The PDK used here is ASAP7 with modified .lib files: the timing, capacitance and power values were changed, while the .lef, .gds and wire RC files are unchanged. All results below are for the modified .lib, and differ from what the original PDK gives.

## src/rtl/instruction_fetch_unit.sv

```systemverilog
// Program sequencer: holds a small instruction store and issues {opcode, a, b}
// words to the ALU datapath one per valid/ready handshake after start.
module instruction_fetch_unit #(
    parameter int unsigned ADDR_W  = 4,
    parameter int unsigned INSTR_W = 19
) (
    input  logic                clk,
    input  logic                rst,
    input  logic                load_en,
    input  logic [ADDR_W-1:0]   load_addr,
    input  logic [INSTR_W-1:0]  load_data,
    input  logic [ADDR_W:0]     prog_len,
    input  logic                start,
    output logic                issue_valid,
    input  logic                issue_ready,
    output logic [2:0]          opcode_out,
    output logic [7:0]          a_out,
    output logic [7:0]          b_out,
    output logic [ADDR_W-1:0]   pc_out,
    output logic                busy,
    output logic                done
);

    localparam int unsigned DEPTH = 1 << ADDR_W;
    localparam int unsigned LEN_W = ADDR_W + 1;

    typedef enum logic [1:0] {
        S_IDLE,
        S_FETCH,
        S_ISSUE,
        S_DONE
    } state_e;

    state_e               state_q, state_d;
    logic [ADDR_W-1:0]    pc_q, pc_d;
    logic [LEN_W-1:0]     len_q, len_d;
    logic                 valid_q, valid_d;
    logic [INSTR_W-1:0]   instr_q, instr_d;
    logic                 busy_q, busy_d;
    logic                 done_q, done_d;

    logic [INSTR_W-1:0]   mem_q [DEPTH];

    // Program store has no reset so its contents survive rst.
    always_ff @(posedge clk) begin
        if (load_en && (state_q == S_IDLE)) begin
            mem_q[load_addr] <= load_data;
        end
    end

    always_ff @(posedge clk or negedge rst) begin
        if (!rst) begin
            state_q <= S_IDLE;
            pc_q    <= '0;
            len_q   <= '0;
            valid_q <= 1'b0;
            instr_q <= '0;
            busy_q  <= 1'b0;
            done_q  <= 1'b0;
        end else begin
            state_q <= state_d;
            pc_q    <= pc_d;
            len_q   <= len_d;
            valid_q <= valid_d;
            instr_q <= instr_d;
            busy_q  <= busy_d;
            done_q  <= done_d;
        end
    end

    always_comb begin
        state_d = state_q;
        pc_d    = pc_q;
        len_d   = len_q;
        valid_d = valid_q;
        instr_d = instr_q;
        unique case (state_q)
            S_IDLE: begin
                if (start) begin
                    // Lengths beyond the store depth run the whole store once.
                    len_d   = (prog_len > LEN_W'(DEPTH)) ? LEN_W'(DEPTH) : prog_len;
                    pc_d    = '0;
                    state_d = (prog_len == '0) ? S_DONE : S_FETCH;
                end
            end
            S_FETCH: begin
                instr_d = mem_q[pc_q];
                valid_d = 1'b1;
                state_d = S_ISSUE;
            end
            S_ISSUE: begin
                if (issue_ready) begin
                    valid_d = 1'b0;
                    if ((LEN_W'(pc_q) + LEN_W'(1)) == len_q) begin
                        state_d = S_DONE;
                    end else begin
                        pc_d    = pc_q + ADDR_W'(1);
                        state_d = S_FETCH;
                    end
                end
            end
            S_DONE: begin
                state_d = S_IDLE;
            end
            default: begin
                state_d = S_IDLE;
            end
        endcase
        busy_d = (state_d != S_IDLE);
        done_d = (state_d == S_DONE);
    end

    assign issue_valid = valid_q;
    assign opcode_out  = instr_q[18:16];
    assign a_out       = instr_q[15:8];
    assign b_out       = instr_q[7:0];
    assign pc_out      = pc_q;
    assign busy        = busy_q;
    assign done        = done_q;

endmodule

```

## config.mk

```make
export PLATFORM = asap7
export DESIGN_NAME = instruction_fetch_unit
export DESIGN_NICKNAME = d
export VERILOG_FILES = /design/src/rtl/instruction_fetch_unit.sv
export SDC_FILE = /design/constraint.sdc
export NUM_CORES = 1
export LEC_CHECK = 0
export BUFFER_PORTS_ARGS = -buffer_cell BUFx2_ASAP7_75t_R
export CORE_MARGIN = 1
export CORE_UTILIZATION = 46
export CORNER = TC
export CTS_CLUSTER_DIAMETER = 30
export DETAILED_ROUTE_END_ITERATION = 6
export GPL_TIMING_DRIVEN = 0
export HOLD_SLACK_MARGIN = 2.0
export PLACE_DENSITY = 0.67
export SYNTH_ARGS = -nofsm -noshare
export SYNTH_HDL_FRONTEND = slang
export SYNTH_SLANG_ARGS = --single-unit
export TC_NLDM_LIB_FILES = /design/modified/asap7sc7p5t_AO_RVT_TT_nldm_211120.lib /design/modified/asap7sc7p5t_INVBUF_RVT_TT_nldm_220122.lib /design/modified/asap7sc7p5t_OA_RVT_TT_nldm_211120.lib /design/modified/asap7sc7p5t_SIMPLE_RVT_TT_nldm_211120.lib /design/modified/asap7sc7p5t_SEQ_RVT_TT_nldm_220123.lib
```

## constraint.sdc

```tcl
# times in ps, capacitances in fF
create_clock -name clk -period 725 [get_ports clk]
set_clock_uncertainty 5 [all_clocks]
set_input_delay 72.5 -clock clk [delete_from_list [all_inputs] [get_ports clk]]
set_output_delay 72.5 -clock clk [all_outputs]
set_load 0.5 [all_outputs]
```

## asap7_excerpts/config.mk

```make
# Excerpt of asap7/config.mk
# The design's config.mk overrides what is set with ?=.
export DONT_USE_CELLS          = *x1p*_ASAP7* *xp*_ASAP7*
export DONT_USE_CELLS          += SDF* ICG*
export IO_PLACER_H             ?= M4
export IO_PLACER_V             ?= M5
export PLACE_DENSITY ?= 0.60
export MIN_ROUTING_LAYER       ?= M2
export MIN_CLK_ROUTING_LAYER   ?= M4
export MAX_ROUTING_LAYER       ?= M7
```

## asap7_excerpts/tech.lef

```lef
# Excerpt of asap7/lef/asap7_tech_1x_201209.lef
LAYER M2
  TYPE ROUTING ;
  DIRECTION HORIZONTAL ;
  WIDTH 0.018 ;
  PITCH 0.045 0.036 ;
END M2
LAYER M3
  TYPE ROUTING ;
  DIRECTION VERTICAL ;
  PITCH 0.036 ;
  WIDTH 0.018 ;
END M3
LAYER M4
  TYPE ROUTING ;
  DIRECTION HORIZONTAL ;
  PITCH 0.048 ;
  WIDTH 0.024 ;
END M4
LAYER M5
  TYPE ROUTING ;
  DIRECTION VERTICAL ;
  PITCH 0.048 ;
  WIDTH 0.024 ;
END M5
LAYER M6
  TYPE ROUTING ;
  DIRECTION HORIZONTAL ;
  PITCH 0.064 ;
  WIDTH 0.032 ;
END M6
LAYER M7
  TYPE ROUTING ;
  DIRECTION VERTICAL ;
  PITCH 0.064 ;
  WIDTH 0.032 ;
  TYPE ROUTING ;
  DIRECTION VERTICAL ;
END M7
# Excerpt of asap7/lef/asap7sc7p5t_28_R_1x_220121a.lef
SITE asap7sc7p5t
  CLASS CORE ;
  SIZE 0.054 BY 0.270 ;
END asap7sc7p5t
```

## asap7_excerpts/setRC.tcl

```tcl
# Excerpt of asap7/setRC.tcl
# kohm/um and fF/um, for estimates until the routed wires are extracted.
set_layer_rc -layer M2 -resistance 4.62311E-02 -capacitance 1.84542E-01
set_layer_rc -layer M3 -resistance 3.63251E-02 -capacitance 1.53955E-01
set_layer_rc -layer M4 -resistance 2.03083E-02 -capacitance 1.89434E-01
set_layer_rc -layer M5 -resistance 1.93005E-02 -capacitance 1.71593E-01
set_layer_rc -layer M6 -resistance 1.18619E-02 -capacitance 1.76146E-01
set_layer_rc -layer M7 -resistance 1.25311E-02 -capacitance 1.47030E-01
set_wire_rc -signal -resistance 3.23151E-02 -capacitance 1.73323E-01
set_wire_rc -clock -resistance 5.13971E-02 -capacitance 1.44549E-01
```

## asap7_excerpts/modified/cells.lib

```liberty
/* modified .lib: these are not the original PDK's values */
/* An excerpt, not the whole library; the values are the modified ones that the flow read. Cells:
   for some kinds of gate, the type with the most instances after synthesis (run 1). It also covers
   part of the worst setup path after synthesis (run 1). Some of that path's arcs have their delay
   table, with only the index points near the path's slews and loads. Of an arc's conditions, only
   those that set its delay on the path are kept. Further tables are examples, with their first few
   index points only. All files have the units and conditions of the first. Other cells, attributes
   and tables are omitted. */
/* /design/modified/asap7sc7p5t_AO_RVT_TT_nldm_211120.lib (modified) */
library (asap7sc7p5t_AO_RVT_TT_nldm_211120) {
  delay_model : table_lookup;
  capacitive_load_unit (1,ff);
  leakage_power_unit : "1pW";
  time_unit : "1ps";
  voltage_unit : "1V";
  nom_voltage : 0.7;
  lu_table_template (delay_template_7x7_x1) {
    variable_1 : input_net_transition;
    variable_2 : total_output_net_capacitance;
  }
  power_lut_template (power_template_7x7_x1) {
    variable_1 : input_transition_time;
    variable_2 : total_output_net_capacitance;
  }
  cell (AO21x1_ASAP7_75t_R) {
    area : 0.08748;
    leakage_power () {
      value : 192.919;
    }
    pin (Y) {
      direction : output;
      function : "(A1 * A2) + (B)";
      internal_power () {
        related_pin : "B";
        when : "(!A1 * !A2)";
        rise_power (power_template_7x7_x1) {
          index_1 ("5, 10, 20");
          index_2 ("0.72, 1.44");
          values ( \
            "0.075804, 0.0788445", \
            "0.072684, 0.0755528", \
            "0.069627, 0.0720448" \
          );
        }
      }
    }
    pin (A1) {
      direction : input;
      capacitance : 0.561585;
    }
    pin (A2) {
      direction : input;
      capacitance : 0.57572;
    }
    pin (B) {
      direction : input;
      capacitance : 0.576444;
    }
  }
  cell (AO221x1_ASAP7_75t_R) {
    area : 0.1458;
    pin (Y) {
      direction : output;
      function : "(A1 * A2) + (B1 * B2) + (C)";
      timing () {
        related_pin : "A1";
        timing_sense : positive_unate;
        timing_type : combinational;
        when : "(A2 * B1 * !B2 * !C)";
        cell_fall (delay_template_7x7_x1) {
          index_1 ("5, 10");
          index_2 ("0.72, 1.44");
          values ( \
            "33.9905, 38.1978", \
            "35.4089, 39.6224" \
          );
        }
      }
    }
    pin (A1) {
      direction : input;
      capacitance : 0.476629;
    }
    pin (A2) {
      direction : input;
      capacitance : 0.441982;
    }
    pin (B1) {
      direction : input;
      capacitance : 0.523014;
    }
    pin (B2) {
      direction : input;
      capacitance : 0.489804;
    }
    pin (C) {
      direction : input;
      capacitance : 0.486475;
    }
  }
}
/* /design/modified/asap7sc7p5t_INVBUF_RVT_TT_nldm_220122.lib (modified) */
library (asap7sc7p5t_INVBUF_RVT_TT_nldm_211120) {
  lu_table_template (delay_template_7x7_x1) {
    variable_1 : input_net_transition;
    variable_2 : total_output_net_capacitance;
  }
  cell (BUFx2_ASAP7_75t_R) {
    area : 0.0729;
    leakage_power () {
      value : 266.031;
    }
    pin (Y) {
      direction : output;
      function : "A";
    }
    pin (A) {
      direction : input;
      capacitance : 0.635792;
    }
  }
  cell (BUFx3_ASAP7_75t_R) {
    area : 0.08748;
    pin (Y) {
      direction : output;
      function : "A";
      timing () {
        related_pin : "A";
        timing_sense : positive_unate;
        timing_type : combinational;
        cell_fall (delay_template_7x7_x1) {
          index_1 ("5, 10, 20");
          index_2 ("5.76, 11.52, 23.04");
          values ( \
            "15.3853, 19.9073, 28.5361", \
            "16.54, 21.0774, 29.7116", \
            "19.0215, 23.4437, 32.07" \
          );
        }
      }
    }
    pin (A) {
      direction : input;
      capacitance : 0.749212;
    }
  }
  cell (INVx1_ASAP7_75t_R) {
    area : 0.04374;
    leakage_power () {
      value : 83.3888;
    }
    pin (Y) {
      direction : output;
      function : "!A";
      timing () {
        related_pin : "A";
        timing_sense : negative_unate;
        timing_type : combinational;
        cell_rise (delay_template_7x7_x1) {
          index_1 ("5, 10");
          index_2 ("0.72, 1.44");
          values ( \
            "7.94322, 11.3174", \
            "10.0043, 13.3583" \
          );
        }
      }
    }
    pin (A) {
      direction : input;
      capacitance : 0.526939;
    }
  }
}
/* /design/modified/asap7sc7p5t_OA_RVT_TT_nldm_211120.lib (modified) */
library (asap7sc7p5t_OA_RVT_TT_nldm_211120) {
  lu_table_template (delay_template_7x7_x1) {
    variable_1 : input_net_transition;
    variable_2 : total_output_net_capacitance;
  }
  cell (OA211x2_ASAP7_75t_R) {
    area : 0.11664;
    leakage_power () {
      value : 236.085;
    }
    pin (Y) {
      direction : output;
      function : "(A1 * B * C) + (A2 * B * C)";
    }
    pin (A1) {
      direction : input;
      capacitance : 0.390474;
    }
    pin (A2) {
      direction : input;
      capacitance : 0.413526;
    }
    pin (B) {
      direction : input;
      capacitance : 0.31505;
    }
    pin (C) {
      direction : input;
      capacitance : 0.323563;
    }
  }
  cell (OA31x2_ASAP7_75t_R) {
    area : 0.2187;
    pin (Y) {
      direction : output;
      function : "(A1 * B1) + (A2 * B1) + (A3 * B1)";
      timing () {
        related_pin : "A3";
        timing_sense : positive_unate;
        timing_type : combinational;
        cell_fall (delay_template_7x7_x1) {
          index_1 ("10, 20");
          index_2 ("1.44, 2.88, 5.76");
          values ( \
            "21.6851, 24.7719, 29.8333", \
            "24.1605, 27.2329, 32.2974" \
          );
        }
      }
    }
    pin (A1) {
      direction : input;
      capacitance : 0.705405;
    }
    pin (A2) {
      direction : input;
      capacitance : 0.709054;
    }
    pin (A3) {
      direction : input;
      capacitance : 0.850912;
    }
    pin (B1) {
      direction : input;
      capacitance : 0.40144;
    }
  }
}
/* /design/modified/asap7sc7p5t_SIMPLE_RVT_TT_nldm_211120.lib (modified) */
library (asap7sc7p5t_SIMPLE_RVT_TT_nldm_211120) {
  lu_table_template (delay_template_7x7_x1) {
    variable_1 : input_net_transition;
    variable_2 : total_output_net_capacitance;
  }
  power_lut_template (power_template_7x7_x1) {
    variable_1 : input_transition_time;
    variable_2 : total_output_net_capacitance;
  }
  cell (AND2x2_ASAP7_75t_R) {
    area : 0.08748;
    leakage_power () {
      value : 185.735;
    }
    pin (Y) {
      direction : output;
      function : "(A * B)";
      timing () {
        related_pin : "B";
        timing_sense : positive_unate;
        timing_type : combinational;
        cell_fall (delay_template_7x7_x1) {
          index_1 ("10, 20");
          index_2 ("1.44, 2.88");
          values ( \
            "18.2142, 20.9524", \
            "21.4478, 24.1682" \
          );
        }
      }
    }
    pin (A) {
      direction : input;
      capacitance : 0.594491;
    }
    pin (B) {
      direction : input;
      capacitance : 0.647376;
    }
  }
  cell (NAND2x1_ASAP7_75t_R) {
    area : 0.08748;
    leakage_power () {
      value : 103.096;
    }
    pin (Y) {
      direction : output;
      function : "(!A) + (!B)";
      timing () {
        related_pin : "A";
        timing_sense : negative_unate;
        timing_type : combinational;
        cell_rise (delay_template_7x7_x1) {
          index_1 ("5, 10, 20");
          index_2 ("0.72, 1.44, 2.88");
          values ( \
            "8.30168, 10.673, 15.2982", \
            "9.674, 12.1232, 16.733", \
            "12.6006, 15.0036, 19.6705" \
          );
        }
      }
    }
    pin (A) {
      direction : input;
      capacitance : 0.930772;
    }
    pin (B) {
      direction : input;
      capacitance : 0.930911;
    }
  }
  cell (NOR2x1_ASAP7_75t_R) {
    area : 0.08748;
    leakage_power () {
      value : 107.502;
    }
    pin (Y) {
      direction : output;
      function : "(!A * !B)";
      timing () {
        related_pin : "A";
        timing_sense : negative_unate;
        timing_type : combinational;
        cell_rise (delay_template_7x7_x1) {
          index_1 ("5, 10");
          index_2 ("0.72, 1.44");
          values ( \
            "10.7305, 13.9744", \
            "12.469, 15.7384" \
          );
        }
      }
      internal_power () {
        related_pin : "B";
        rise_power (power_template_7x7_x1) {
          index_1 ("5, 10, 20");
          index_2 ("0.72, 1.44, 2.88");
          values ( \
            "0.269136, 0.27441, 0.2782", \
            "0.260603, 0.268719, 0.27097", \
            "0.254744, 0.259069, 0.263874" \
          );
        }
      }
    }
    pin (A) {
      direction : input;
      capacitance : 0.941278;
    }
    pin (B) {
      direction : input;
      capacitance : 0.956149;
    }
  }
  cell (OR3x1_ASAP7_75t_R) {
    area : 0.08748;
    leakage_power () {
      value : 158.058;
    }
    pin (Y) {
      direction : output;
      function : "(A) + (B) + (C)";
      timing () {
        related_pin : "C";
        timing_sense : positive_unate;
        timing_type : combinational;
        cell_fall (delay_template_7x7_x1) {
          index_1 ("5, 10, 20");
          index_2 ("0.72, 1.44");
          values ( \
            "24.3257, 27.4361", \
            "25.2944, 28.4236", \
            "27.1114, 30.2362" \
          );
        }
      }
    }
    pin (A) {
      direction : input;
      capacitance : 0.561934;
    }
    pin (B) {
      direction : input;
      capacitance : 0.525409;
    }
    pin (C) {
      direction : input;
      capacitance : 0.525681;
    }
  }
  cell (TIEHIx1_ASAP7_75t_R) {
    area : 0.04374;
    leakage_power () {
      value : 1.13111;
    }
    pin (H) {
      direction : output;
      function : "1";
    }
  }
  cell (XOR2x2_ASAP7_75t_R) {
    area : 0.16038;
    leakage_power () {
      value : 299.119;
    }
    pin (Y) {
      direction : output;
      function : "(A * !B) + (!A * B)";
      timing () {
        related_pin : "A";
        timing_sense : positive_unate;
        timing_type : combinational;
        when : "!B";
        cell_fall (delay_template_7x7_x1) {
          index_1 ("40, 80");
          index_2 ("1.44, 2.88");
          values ( \
            "25.3567, 27.8147", \
            "32.1549, 34.7323" \
          );
        }
      }
    }
    pin (A) {
      direction : input;
      capacitance : 1.05896;
    }
    pin (B) {
      direction : input;
      capacitance : 1.11784;
    }
  }
}
/* /design/modified/asap7sc7p5t_SEQ_RVT_TT_nldm_220123.lib (modified) */
library (asap7sc7p5t_SEQ_RVT_TT_nldm_220123) {
  lu_table_template (delay_template_7x7) {
    variable_1 : input_net_transition;
    variable_2 : total_output_net_capacitance;
  }
  power_lut_template (passive_power_template_7x1) {
    variable_1 : input_transition_time;
  }
  cell (DFFASRHQNx1_ASAP7_75t_R) {
    area : 0.37908;
    pin (QN) {
      direction : output;
      function : "IQN";
      timing () {
        related_pin : "CLK";
        timing_sense : non_unate;
        timing_type : rising_edge;
        cell_fall (delay_template_7x7) {
          index_1 ("5, 10, 20");
          index_2 ("1.44, 2.88, 5.76");
          values ( \
            "63.365, 73.2655, 87.9034", \
            "65.2451, 75.1505, 89.7882", \
            "68.9064, 78.8138, 93.4541" \
          );
        }
      }
    }
    pin (CLK) {
      direction : input;
      capacitance : 0.536963;
    }
    pin (D) {
      direction : input;
      capacitance : 0.651548;
    }
    pin (RESETN) {
      direction : input;
      capacitance : 0.858156;
    }
    pin (SETN) {
      direction : input;
      capacitance : 1.25216;
    }
    ff (IQN,IQNN) {
      clear : "!SETN";
      clocked_on : "CLK";
      next_state : "!D";
      preset : "!RESETN";
    }
  }
  cell (DFFHQNx1_ASAP7_75t_R) {
    area : 0.2916;
    leakage_power () {
      value : 369.877;
    }
    pin (QN) {
      direction : output;
      function : "IQN";
    }
    pin (CLK) {
      direction : input;
      capacitance : 0.550694;
      internal_power () {
        when : "(!D * !QN)";
        fall_power (passive_power_template_7x1) {
          index_1 ("5, 10, 20");
          values ( \
            "0.654174, 0.650262, 0.643537" \
          );
        }
      }
    }
    pin (D) {
      direction : input;
      capacitance : 0.648234;
    }
    ff (IQN,IQNN) {
      clocked_on : "CLK";
      next_state : "!D";
    }
  }
}
```

(results with the modified .lib)
After elaboration in Yosys (flattened, before gate mapping)

Memories as Yosys holds them, arrays and structs flattened. A register that Yosys moved wholly into a read port is not among the register bits.
Index checks and enable logic that the tools add are counted.

Bits in writable memories: 304
Output and inout bits: 26
Flip-flop bits (word level): 14
Bits of input ports: 33
Memories: 1
Logic and storage cells: 42

$add $sub $neg: 2
Order comparisons: 1
Mux-type cells: 14
Eq/ne operators: 8
Reductions and logical operators: 10

Memories:

| name  | words | width | read ports | clocked after Yosys merged registers in | write ports | line | text |
|---|---|---|---|---|---|---|---|
| mem_q | 16    | 19    | 1          | 1                                       | 1           | 42   | `logic [INSTR_W-1:0] mem_q [DEPTH];` |

Operators by type and width:

| operator                                                        | count |
|---|---|
| 4-bit 2-to-1 mux                                                | 3 |
| 2-bit 2-to-1 mux                                                | 4 |
| 2-bit case mux with 4 select lines                              | 1 |
| 4-bit case mux with 2 select lines                              | 1 |
| 2-bit == test, second input constant                            | 3 |
| 2-bit inequality test, second input constant                    | 3 |
| 2-bit nonzero test                                              | 3 |
| 4-bit by 1-bit adder with 5-bit output, second input constant   | 1 |
| 5-bit == test                                                   | 1 |
| 5-bit greater-than comparator, second input constant            | 1 |
| 5-bit zero test                                                 | 1 |
| 5-bit 2-to-1 mux                                                | 1 |
| 4-bit by 1-bit adder with 4-bit output, second input constant   | 1 |
| 2-bit AND reduction                                             | 2 |
| 4-bit AND reduction                                             | 1 |
| 1-bit 2-to-1 mux                                                | 3 |
| 2-bit by 1-bit == test with 1-bit output, second input constant | 1 |
| 2-bit zero test                                                 | 1 |
| 1-bit case mux with 2 select lines                              | 1 |
| 1-bit logical AND                                               | 1 |
| 1-bit zero test                                                 | 1 |

Longest topological paths before layout

Gate-level depths: netlist (run 1).

Depth in word-level cells: 6
Mapped depth: 9
Mapped depth without buffers: 6

Least setup slack after synthesis (run 1)

No wires, ideal clock.

Path kind: reg-to-reg
From: reg pc_q[1], in the netlist pc_out[1]
To: reg pc_q[0], in the netlist pc_out[0]
Stages on the path, launching flop included: 8
Setup time: 26.8 ps
Arrival time: 244.5 ps
Path buffers: 1
Clock period less this slack: 276.3 ps
Slack: 448.7 ps
Cell sequence: DFFASRHQNx1 -> XOR2x2 -> OR3x1 -> AO221x1 -> OA31x2 -> BUFx3 -> AND2x2 -> AOI21x1

Cells in the longest elaborated chain, start to end: 4

RTL lines:

| what                                   | line | text |
|---|---|---|
| start, declared                        | 35   | `logic [ADDR_W-1:0] pc_q, pc_d;` |
| start signal, assigned                 | 62   | `pc_q <= pc_d;` |
| 4-bit by 1-bit adder with 5-bit output | 94   | `if ((LEN_W'(pc_q) + LEN_W'(1)) == len_q) begin` |
| 5-bit == test                          | 94   |  |
| 2-bit inequality test (no source line) | n/a  |  |
| 4-bit AND reduction (no source line)   | n/a  |  |

No other way between the ends.
A chain may end at the register's enable or synchronous reset.

Final worst setup path (run 1)

From: reg pc_q[1], in the netlist pc_out[1]
To: out pc_out[1]

RTL lines:

| what          | line | text |
|---|---|---|
| end, declared | 19   | `output logic [ADDR_W-1:0] pc_out,` |

No word-level cell between the ends.

Cells and area after synthesis (run 1), for the excerpt's cell types

Instances and area:

| cell                          | count | area of all instances (um^2) |
|---|---|---|
| DFFHQNx1                      | 304   | 88.646 |
| AO21x1                        | 291   | 25.457 |
| NOR2x1                        | 252   | 22.045 |
| NAND2x1                       | 175   | 15.309 |
| INVx1                         | 133   | 5.817 |
| OA211x2                       | 115   | 13.414 |
| BUFx2                         | 115   | 8.384 |
| AND2x2                        | 67    | 5.861 |
| OR3x1                         | 65    | 5.686 |
| DFFASRHQNx1                   | 33    | 12.510 |
| BUFx3                         | 27    | 2.362 |
| XOR2x2                        | 2     | 0.321 |
| OA31x2                        | 1     | 0.219 |
| AO221x1                       | 1     | 0.146 |
| TIEHIx1                       | 1     | 0.044 |
| types not in the excerpt (20) | 211   | 22.920 |
| all cells                     | 1793  | 229.139 |

Slew, load and delay along the worst setup path after synthesis (run 1)

No wires, ideal clock.

Path kind: reg-to-reg
Clock arrival at the launching flip-flop: 0.0 ps

Arcs:

| cell        | timing arc | edges        | input transition (ps) | fanout | load capacitance (fF) | arc delay (ps) |
|---|---|---|---|---|---|---|
| DFFASRHQNx1 | CLK -> QN  | rise -> fall | 0.0                   | 3      | 4.94                  | 81.8 |
| XOR2x2      | A -> Y     | fall -> fall | 55.8                  | 2      | 1.61                  | 28.3 |
| OR3x1       | C -> Y     | fall -> fall | 9.2                   | 1      | 0.48                  | 24.1 |
| AO221x1     | A1 -> Y    | fall -> fall | 9.4                   | 2      | 1.38                  | 39.1 |
| OA31x2      | A3 -> Y    | fall -> fall | 19.6                  | 1      | 0.75                  | 22.6 |
| BUFx3       | A -> Y     | fall -> fall | 9.6                   | 8      | 6.58                  | 17.1 |
| AND2x2      | B -> Y     | fall -> fall | 13.1                  | 1      | 1.14                  | 18.7 |
| AOI21x1     | B -> Y     | fall -> rise | 8.0                   | 1      | 0.65                  | 12.8 |

Arrival time: 244.5 ps
Data required time: 693.2 ps
Slack: 448.7 ps

(results with the modified .lib)
==> results of run 1 <==
## final cells by class
class,instances,area (µm²),share of cell area
Timing Repair Buffer,56,4.082,0.01651
Tap cell,164,4.782,0.01934
Multi-Input combinational cell,1165,109.3,0.4422
Sequential cell,337,101.2,0.4091
Clock inverter,8,1.487,0.006015
Clock buffer,23,6.357,0.02571
Tie cell,33,1.443,0.005838
Buffer,155,12.64,0.05113
Inverter,135,5.978,0.02418
## power by group
group	leakage [µW]	switching (µW)	internal [µW]
sequential	0.120	204	1210
clock	0.0211	220	248
combinational	0.182	534	733
total	0.323	958	2190
## cell families after synthesis
logic type | count (synthesis) | synth area share
flops | 337 | 0.4415
xor+xnor | 3 | 0.002100
simple gates | 607 | 0.2353
other cells | 1 | 0.0001909
buf+inv | 290 | 0.08125
compound gates | 555 | 0.2397
## registers in the layout, summed over array words and instances, names as in the netlist
register,count
busy,1
done,1
instr_q,19
issue_valid,1
len_q,5
mem_q,304
pc_out,4
state_q,2
## worst max-delay path: stages (launching register included)
cell,delay (ps)
DFFASRHQNx1,88
BUFx6f,23
INVx1,27
BUFx2,30
BUFx2,30
BUFx2,18
## cells in the mapped netlist (2+ instances only)
cell	n
DFFHQNx1	304
AO21x1	291
NOR2x1	252
NAND2x1	175
INVx1	133
BUFx2	115
OA211x2	115
OA21x2	99
AND2x2	67
OR3x1	65
OAI21x1	40
DFFASRHQNx1	33
BUFx3	27
AND4x1	22
AND3x1	18
BUFx6f	8
AO21x2	5
BUFx4f	4
AOI22x1	2
OR2x2	2
XOR2x2	2
## stage by stage
stage	util	cell area, µm²
after floorplan	-	230.5
after global placement	0.4860	239.4
after detailed placement	0.4860	239.4
after CTS	0.5020	247.2
after global routing	0.5020	247.2
final	0.5020	247.2
## worst min-delay path by stage
stage	from	cells after the start	slack, ps	to
3_3_place_gp	mem_q[3][1]$_DFFE_PP_	2	58	mem_q[3][1]$_DFFE_PP_
4_1_cts	rst	1	12	done$_DFF_PN0_
5_1_grt	rst	1	9	state_q[0]$_DFF_PN0_
2_1_floorplan	rst	0	44	busy$_DFF_PN0_
3_5_place_dp	mem_q[3][1]$_DFFE_PP_	2	58	mem_q[3][1]$_DFFE_PP_
6_report	rst	1	10	done$_DFF_PN0_
## routing by layer
| metal | share of wire | global-route usage | wire length (µm) | vias to the layer above |
|---|---|---|---|---|
| M7 | 0 | 0 | 0 | - |
| M6 | 0 | 0 | 0 | 0 |
| M5 | 0.016 | 0.01220 | 79 | 0 |
| M4 | 0.075 | 0.01458 | 372 | 58 |
| M3 | 0.51 | 0.2170 | 2524 | 696 |
| M2 | 0.40 | 0.2436 | 2010 | 8489 |
| M1 | - | - | - | 6089 |
==> results by group, run 1 <==
CTS
  – Hold_buf cts: 0
  – Setup bufs post-CTS: 0
  – CTS tree: done
  – CTS H-tree depth: 1
  – Clk root buf: BUFx8
  – Clock Latency Late Sink: 65 ps
  – Sink Count: 337
  – Clk buf depth: 3
  – Clock-pin slew on the worst setup and hold paths: 14 ps
  – TritonCTS Buffers: 18
  – CTS resizes: 0

Power
  – P_leak: 0.3234 µW
  – Total power: 3153 µW
  – Max IR drop VDD: 0.003627 V
  – Power Density: 12750 nW/µm²

Worst setup path
  – Setup CP Type: flop to output port
  – Worst EP required: 648 ps
  – Worst Setup EP: pc_out[1]
  – Worst Reg-to-Reg Cells: 9
  – Arr. time, crit path: 290 ps
  – Setup crit end kind: output port
  – Crit start category: flop
  – Reg-to-reg startpoint: state_q[1]$_DFF_PN0_
  – R2r setup slk: 427 ps
  – Worst R2R End: mem_q[3][1]$_DFFE_PP_
  – Crit path from: pc_out[1]$_DFFE_PN0P_
  – Critical Path Fanout Max: 10

Floorplan
  – Die Span Y: 24.32 µm
  – Die Wd: 24.32 µm
  – I/O pin cnt: 59
  – Initial Util: 0.4652
  – Core area: 492.6 µm²
  – Rows: 82
  – Die Footprint: 591.4 µm²

STA
  – Max frequency: 2720 MHz
  – RSZ-0062 raised after global routing: no
  – Count of final setup violators: 0
  – Worst Hold Slack: 9.614 ps
  – Final slew viol count: 0
  – Final Hold Vio Count: 0
  – Post-route setup slack: 357.4 ps
  – Tcrit/Tclk final: 0.5071
  – Worst-Margin Slew: 143.4 ps
  – Slew margin rel.: 0.5518
  – Fin crit period: 367.6 ps
  – Setup TNS: 0 ps

Global route
  – Vias in the first global route: 14.10k
  – First-pass GRT wire length: 7626 µm
  – Global route overflow: 0
  – Largest net degree at the start of global routing: 34
  – Total track usage: 0.1009

Drt
  – Residual DRC: 0
  – Routed wire length: 4988 µm
  – Post-DRT Antenna Nets: 0
  – Post-DR vias/cell: 7.385
  – DRT iter0 DRCs: 285
  – Wirelength per Cell: 2.403 µm
  – First-pass detailed-route iteration total: 4
  – Vias: 15.33k

Min path
  – Hold/Removal Path Class: input pin to async pin

Logic synthesis
  – Top cell type's share of synthesized area: 0.3869
  – Post-synthesis sequential area ratio: 0.4415
  – Synthesized area per cell: 0.1278 µm²
  – Post-Syn Area: 229.1 µm²
  – Top post-synthesis cells by area: DFFHQNx1, AO21x1, NOR2x1
  – Synthesized instance count: 1793
  – #FFs+latches synth: 337
  – Yosys warnings: 1
  – Yosys top cell by area: DFFHQNx1
  – Async S/R FF share, synth: 0.09792
  – Distinct cells, synth: 35
  – Ys flop type: DFFHQNx1

Cells and area
  – Final net count: 1934
  – Final cell count without fillers: 2076
  – Ratio of cells with drive above 1 in the final layout: 0.2814
  – Leading cell type in the layout, fill and taps excluded: DFFHQNx1
  – Commonest non-fill, non-tap cells in the layout: DFFHQNx1, AO21x1, NOR2x1
  – # fillers: 2584
  – Syn-to-layout area delta: 7.903%
  – Inserted Diodes: 0

Status
  – Status: finished, final reports clean

Placed design
  – Final Wtd Congestion: 0.5968
  – PortBufs: 56
  – Hpwl dp: 3831 µm
  – # placed instances: 2045
  – Pre-CTS setup slack: 427.7 ps

Run
  – Max_cap viols: 0
No activity file was read; power rests on OpenSTA's default activity.
==> run 2, diff against run 1 <==
Settings changed: PLACE_DENSITY 0.67 to 0.7.
Clock period 725 ps to 295 ps, I/O delays scaled along.
(results with the modified .lib)
==> run 2 against run 1 <==
Effect of this change:
- global-route usage increased by 0.12 points
- wire length increased by 1.2%
- via count increased by 3.1%
- worst hold slack got worse by 5.7 ps
- sequential share of layout area decreased by 0.65 points
- combinational power increased by 150%
- clock power increased by 140%
- highest routed layer unchanged
- flip-flop and latch count unchanged
- first-iteration DRC count increased by 19%
- setup slack got worse by 350 ps
==> results by group, run 2 (synthesis results as in run 1) <==
Drt
  – Wirelength per Cell: 2.362 µm (was 2.403 µm)
  – Routed wire length: 5048 µm (was 4988 µm)
  – Vias: 15.81k (was 15.33k)
  – First-pass detailed-route iteration total: 4 (unchanged)
  – DRT iter0 DRCs: 340 (was 285)
  – Residual DRC: 0 (unchanged)
  – Post-DRT Antenna Nets: 0 (unchanged)
  – Post-DR vias/cell: 7.398 (was 7.385)

Floorplan
  – I/O pin cnt: 59 (unchanged)
  – Rows: 82 (unchanged)
  – Die Span Y: 24.32 µm (unchanged)
  – Core area: 492.6 µm² (unchanged)
  – Die Footprint: 591.4 µm² (unchanged)
  – Initial Util: 0.4652 (unchanged)
  – Die Wd: 24.32 µm (unchanged)

Worst setup path
  – Worst EP required: 336 ps (was 648 ps)
  – Critical Path Fanout Max: 10 (unchanged)
  – Setup crit end kind: flop (was output port)
  – Arr. time, crit path: 327 ps (was 290 ps)
  – Setup CP Type: flop to flop (was flop to output port)
  – Crit start category: flop (unchanged)

CTS
  – CTS tree: done (unchanged)
  – Clk buf depth: 3 (unchanged)
  – Clk root buf: BUFx8 (unchanged)
  – Sink Count: 337 (unchanged)
  – Clock-pin slew on the worst setup and hold paths: 16 ps (was 14 ps)
  – CTS H-tree depth: 1 (unchanged)
  – TritonCTS Buffers: 18 (unchanged)
  – Clock Latency Late Sink: 62 ps (was 65 ps)

Cells and area
  – Largest Register: mem_q (unchanged)
  – Final cell count without fillers: 2137 (was 2076)
  – Leading cell type in the layout, fill and taps excluded: DFFHQNx1 (unchanged)
  – Inserted Diodes: 0 (unchanged)
  – Ratio of cells with drive above 1 in the final layout: 0.3041 (was 0.2814)
  – Largest regs: mem_q (304), instr_q (19), len_q (5) (unchanged)
  – Final net count: 1994 (was 1934)
  – Max reg flops: 304 (unchanged)
  – Commonest non-fill, non-tap cells in the layout: DFFHQNx1, AO21x1, NOR2x1 (unchanged)
  – Syn-to-layout area delta: 9.647% (was 7.903%)

Global route
  – Largest net degree at the start of global routing: 34 (unchanged)
  – First-pass GRT wire length: 7775 µm (was 7626 µm)
  – Total track usage: 0.1021 (was 0.1009)
  – Global route overflow: 0 (unchanged)
  – Vias in the first global route: 14.43k (was 14.10k)

STA
  – Final Hold Vio Count: 0 (unchanged)
  – Count of final setup violators: 0 (unchanged)
  – Slew margin rel.: 0.5704 (was 0.5518)
  – Max frequency: 3492 MHz
  – Setup TNS: 0 ps (unchanged)
  – Worst-Margin Slew: 137.5 ps (was 143.4 ps)
  – Final slew viol count: 0 (unchanged)
  – RSZ-0062 raised after global routing: no (unchanged)
  – Tcrit/Tclk final: 0.9706
  – Fin crit period: 286.3 ps

Power
  – Power Density: 30890 nW/µm² (was 12750 nW/µm²)
  – Max IR drop VDD: 0.009941 V (was 0.003627 V)
  – Total power: 7760 µW (was 3153 µW)
  – P_leak: 0.3314 µW (was 0.3234 µW)

Placed design
  – Final Wtd Congestion: 0.5990 (was 0.5968)
  – # placed instances: 2045 (unchanged)
  – Hpwl dp: 3742 µm (was 3831 µm)
  – PortBufs: 56 (unchanged)

Run
  – Max_cap viols: 0 (unchanged)

Min path
  – Hold/Removal Path Class: input pin to flop (was input pin to async pin)

Status
  – Status: finished, final reports clean (unchanged)
[run 2: power breakdown]
group	total, µW	internal [µW]	switching [µW]	leakage, µW
Clock	1140	615	529	0.0210
Sequential	3480	2980	499	0.120
Combinational	3130	1820	1310	0.190
Total	7760	5420	2340	0.331
[run 2: final cells by class]
type,instances,area (µm²)
Multi-Input combinational cell,1165,109.3
Clock inverter,8,0.9623
Sequential cell,337,101.2
Clock buffer,24,6.474
Tap cell,164,4.782
Tie cell,33,1.443
Fill cell,2424,241.3
Inverter,135,5.992
Timing Repair Buffer,118,8.617
Buffer,153,12.50
[run 2: critical path, cell delays in order (launching register included)]
cell,delay [ps]
DFFASRHQNx1,65
BUFx6f,17
AND3x4,26
INVx1,11
OR3x1,32
OR3x1,32
BUFx3,21
BUFx3,22
NAND2x1,11
OA21x2,19
[run 2: worst paths after layout]
kind	start	end	slack, ps	cells past startpoint
max	state_q[1]$_DFF_PN0_	mem_q[2][16]$_DFFE_PP_	9	9
max in group asynchronous	rst	instr_q[6]$_DFFE_PN0P_	230	5
min reg2reg	mem_q[1][3]$_DFFE_PP_	mem_q[1][3]$_DFFE_PP_	58	2
max reg2reg	state_q[1]$_DFF_PN0_	mem_q[2][16]$_DFFE_PP_	9	9
min in group asynchronous	rst	done$_DFF_PN0_	7	5
min	prog_len[0]	len_q[0]$_DFFE_PN0P_	4	4
[run 2: timing repair]
item	4_1_cts	5_1_grt
hold buffers	60	1
resized for setup	0	2
endpoints found under the setup margin	1	15
hold endpoints to repair	156	1
setup buffers	1	0
[run 2: routing by layer]
layer,part of all wire,vias to the layer above,GRT usage,wire [µm]
M3,0.49,866,0.2157,2491
M5,0.012,0,0.01035,59
M1,-,6210,-,-
M2,0.39,8678,0.2518,1989
M4,0.10,55,0.01596,507
M7,0,-,0,0
M6,0,0,0,0
[run 2: per-stage QoR]
| stage | utilization | hold WS [ps] | setup WS, ps | cell area, µm² |
|---|---|---|---|---|
| final | 0.5101 | 3.886 | 8.665 | 251.2 |
| after global routing | 0.5101 | 2.803 | 1.159 | 251.2 |
| after CTS | 0.5100 | 3.618 | 4.676 | 251.2 |
| after detailed placement | 0.4860 | 38.22 | 1.482 | 239.4 |
| after global placement | 0.4860 | 37.77 | 4.195 | 239.4 |
| after floorplan | - | 1.433 | 18.71 | 230.5 |
==> run 3, diff against run 2 <==
Settings changed: RECOVER_POWER from default to 50.
(results with the modified .lib)
==> run 3 against run 2 <==
Effect of this change:
- global-route usage is the same
- flip-flop and latch count is the same
- cell count is the same
- fmax shrank 0.66%
- sequential power is essentially flat
- worst hold slack lost 0.36 ps
- first-iteration DRC count grew 2.9%
- cell area shrank 0.15%
- wire length grew 0.14%
- count of clock-buffer cells in the layout is the same
- setup slack lost 1.9 ps
==> results by group, run 3 (synthesis results as in run 1) <==
CTS
  – CTS tree: done (unchanged)
  – Clk buf depth: 3 (unchanged)
  – Clk root buf: BUFx8 (unchanged)
  – Sink Count: 337 (unchanged)
  – TritonCTS Buffers: 18 (unchanged)
  – CTS H-tree depth: 1 (unchanged)
  – Clock-pin slew on the worst setup and hold paths: 16 ps (about the same)
  – Clock Latency Late Sink: 62 ps (about the same)

STA
  – Final Hold Vio Count: 0 (unchanged)
  – Fin crit period: 288.2 ps (was 286.3 ps)
  – RSZ-0062 raised after global routing: no (unchanged)
  – Worst-Margin Slew: 136.7 ps (was 137.5 ps)
  – Tcrit/Tclk final: 0.9771 (was 0.9706)
  – Setup TNS: 0 ps (unchanged)
  – Max frequency: 3469 MHz (was 3492 MHz)
  – Slew margin rel.: 0.5729 (was 0.5704)
  – Final slew viol count: 0 (unchanged)
  – Count of final setup violators: 0 (unchanged)

Cells and area
  – Leading cell type in the layout, fill and taps excluded: DFFHQNx1 (unchanged)
  – Commonest non-fill, non-tap cells in the layout: DFFHQNx1, AO21x1, NOR2x1 (unchanged)
  – Inserted Diodes: 0 (unchanged)
  – Register area: 101.2 µm² (unchanged)
  – Fin util: 0.5093 (was 0.5101)
  – # fillers: 2434 (was 2424)
  – Syn-to-layout area delta: 9.487% (was 9.647%)
  – Area of the multi-input gates: 109.3 µm² (unchanged)
  – Final instance area: 250.9 µm² (was 251.2 µm²)
  – Largest Register: mem_q (unchanged)
  – Largest regs: mem_q (304), instr_q (19), len_q (5) (unchanged)
  – Final net count: 1994 (unchanged)
  – Max reg flops: 304 (unchanged)
  – Ratio of cells with drive above 1 in the final layout: 0.3036 (was 0.3041)

Floorplan
  – Die Wd: 24.32 µm (unchanged)
  – Die Footprint: 591.4 µm² (unchanged)
  – I/O pin cnt: 59 (unchanged)
  – Initial Util: 0.4652 (unchanged)
  – Rows: 82 (unchanged)
  – Core area: 492.6 µm² (unchanged)
  – Die Span Y: 24.32 µm (unchanged)

Drt
  – DRT iter0 DRCs: 350 (was 340)
  – Residual DRC: 0 (unchanged)
  – First-pass detailed-route iteration total: 5 (was 4)
  – Post-DR vias/cell: 7.379 (was 7.398)
  – Wirelength per Cell: 2.365 µm (was 2.362 µm)
  – Post-DRT Antenna Nets: 0 (unchanged)
  – Vias: 15.77k (was 15.81k)
  – Routed wire length: 5055 µm (was 5048 µm)

Worst setup path
  – Crit-path cells: BUFx6f, AND3x4, AND3x1, AND3x1, BUFx2, BUFx2, NOR2x1, AO21x1 (was BUFx6f, AND3x4, INVx1, OR3x1, OR3x1, BUFx3, BUFx3, NAND2x1, OA21x2)
  – Setup crit end kind: flop (unchanged)
  – Crit start category: flop (unchanged)
  – Delay-heaviest family, CP: simple AND/OR/NAND/NOR gates (unchanged)
  – Setup CP Type: flop to flop (unchanged)
  – Worst EP required: 344 ps (was 336 ps)
  – Largest stage delay on the critical path: 65 ps (about the same)
  – Arr. time, crit path: 337 ps (was 327 ps)
  – Worst path slowest cell: DFFASRHQNx1 (unchanged)
  – Bufs and invs on worst path: 3 (was 4)
  – Critical Path Fanout Max: 10 (unchanged)

Global route
  – Largest net degree at the start of global routing: 34 (unchanged)
  – First-pass GRT wire length: 7775 µm (unchanged)
  – Total track usage: 0.1021 (unchanged)
  – Global route overflow: 0 (unchanged)
  – Vias in the first global route: 14.43k (unchanged)

Power
  – P_leak: 0.3287 µW (was 0.3314 µW)
  – Power Density: 30920 nW/µm² (was 30890 nW/µm²)
  – Max IR drop VDD: 0.009944 V (was 0.009941 V)

Min path
  – Hold/Removal Path Class: input pin to flop (unchanged)

Placed design
  – PortBufs: 56 (unchanged)
  – Final Wtd Congestion: 0.5990 (unchanged)
  – Hpwl dp: 3742 µm (unchanged)
  – DP Area: 239.4 µm² (unchanged)

Status
  – Status: finished, final reports clean (unchanged)

Run
  – Max_cap viols: 0 (unchanged)
-- run 3: per-layer routing --
metal | wire length, µm | track usage | vias to the layer above
M2 | 1997 | 0.2518 | 8652
M5 | 59 | 0.01035 | 0
M3 | 2488 | 0.2157 | 851
M7 | 0 | 0 | -
M4 | 509 | 0.01596 | 56
M1 | - | - | 6210
M6 | 0 | 0 | 0
-- run 3: tightest hold or removal path: stages --
cell	delay, ps
BUFx2	10
BUFx2	12
AND3x1	12
AO21x1	21
-- run 3: final cells by class --
type,instances,share of cell area
Buffer,153,0.04841
Clock buffer,24,0.02580
Clock inverter,8,0.003836
Inverter,135,0.02383
Multi-Input combinational cell,1165,0.4358
Sequential cell,337,0.4032
Tap cell,164,0.01906
Tie cell,33,0.005753
Timing Repair Buffer,118,0.03435
-- run 3: metrics by stage --
stage          hold slack, ps  worst slack [ps]  power [µW]  cells
6_report                3.521             6.755        7758   2137
5_1_grt                 2.803             1.308        7986   2137
4_1_cts                 3.618             4.676        7767   2137
3_5_place_dp            38.22             1.482        6612   2045
3_3_place_gp            37.77             4.195        6584   2045
2_1_floorplan           1.433             18.71        6176   1825
-- run 3: where the power goes --
| part | internal (µW) | total (µW) | switching, µW |
|---|---|---|---|
| clock | 615 | 1150 | 530 |
| sequential | 2990 | 3480 | 499 |
| combinational | 1820 | 3130 | 1310 |
-- run 3: final timing paths --
check	start	cells after the start	to	slack, ps
min in group asynchronous	rst	5	done$_DFF_PN0_	7
hold / removal	prog_len[0]	4	len_q[0]$_DFFE_PN0P_	4
setup reg to reg	state_q[1]$_DFF_PN0_	8	mem_q[14][17]$_DFFE_PP_	7
max in group asynchronous	rst	5	instr_q[17]$_DFFE_PN0P_	231
setup / recovery	state_q[1]$_DFF_PN0_	8	mem_q[14][17]$_DFFE_PP_	7
hold reg to reg	mem_q[3][4]$_DFFE_PP_	2	mem_q[3][4]$_DFFE_PP_	58
-- run 3: what timing repair did --
item | in CTS | in global routing
setup endpoints to repair | 1 | 15
setup buffers | 1 | 0
hold buffers | 60 | 1
hold endpoints to repair | 156 | 1
resized for setup | 0 | 2
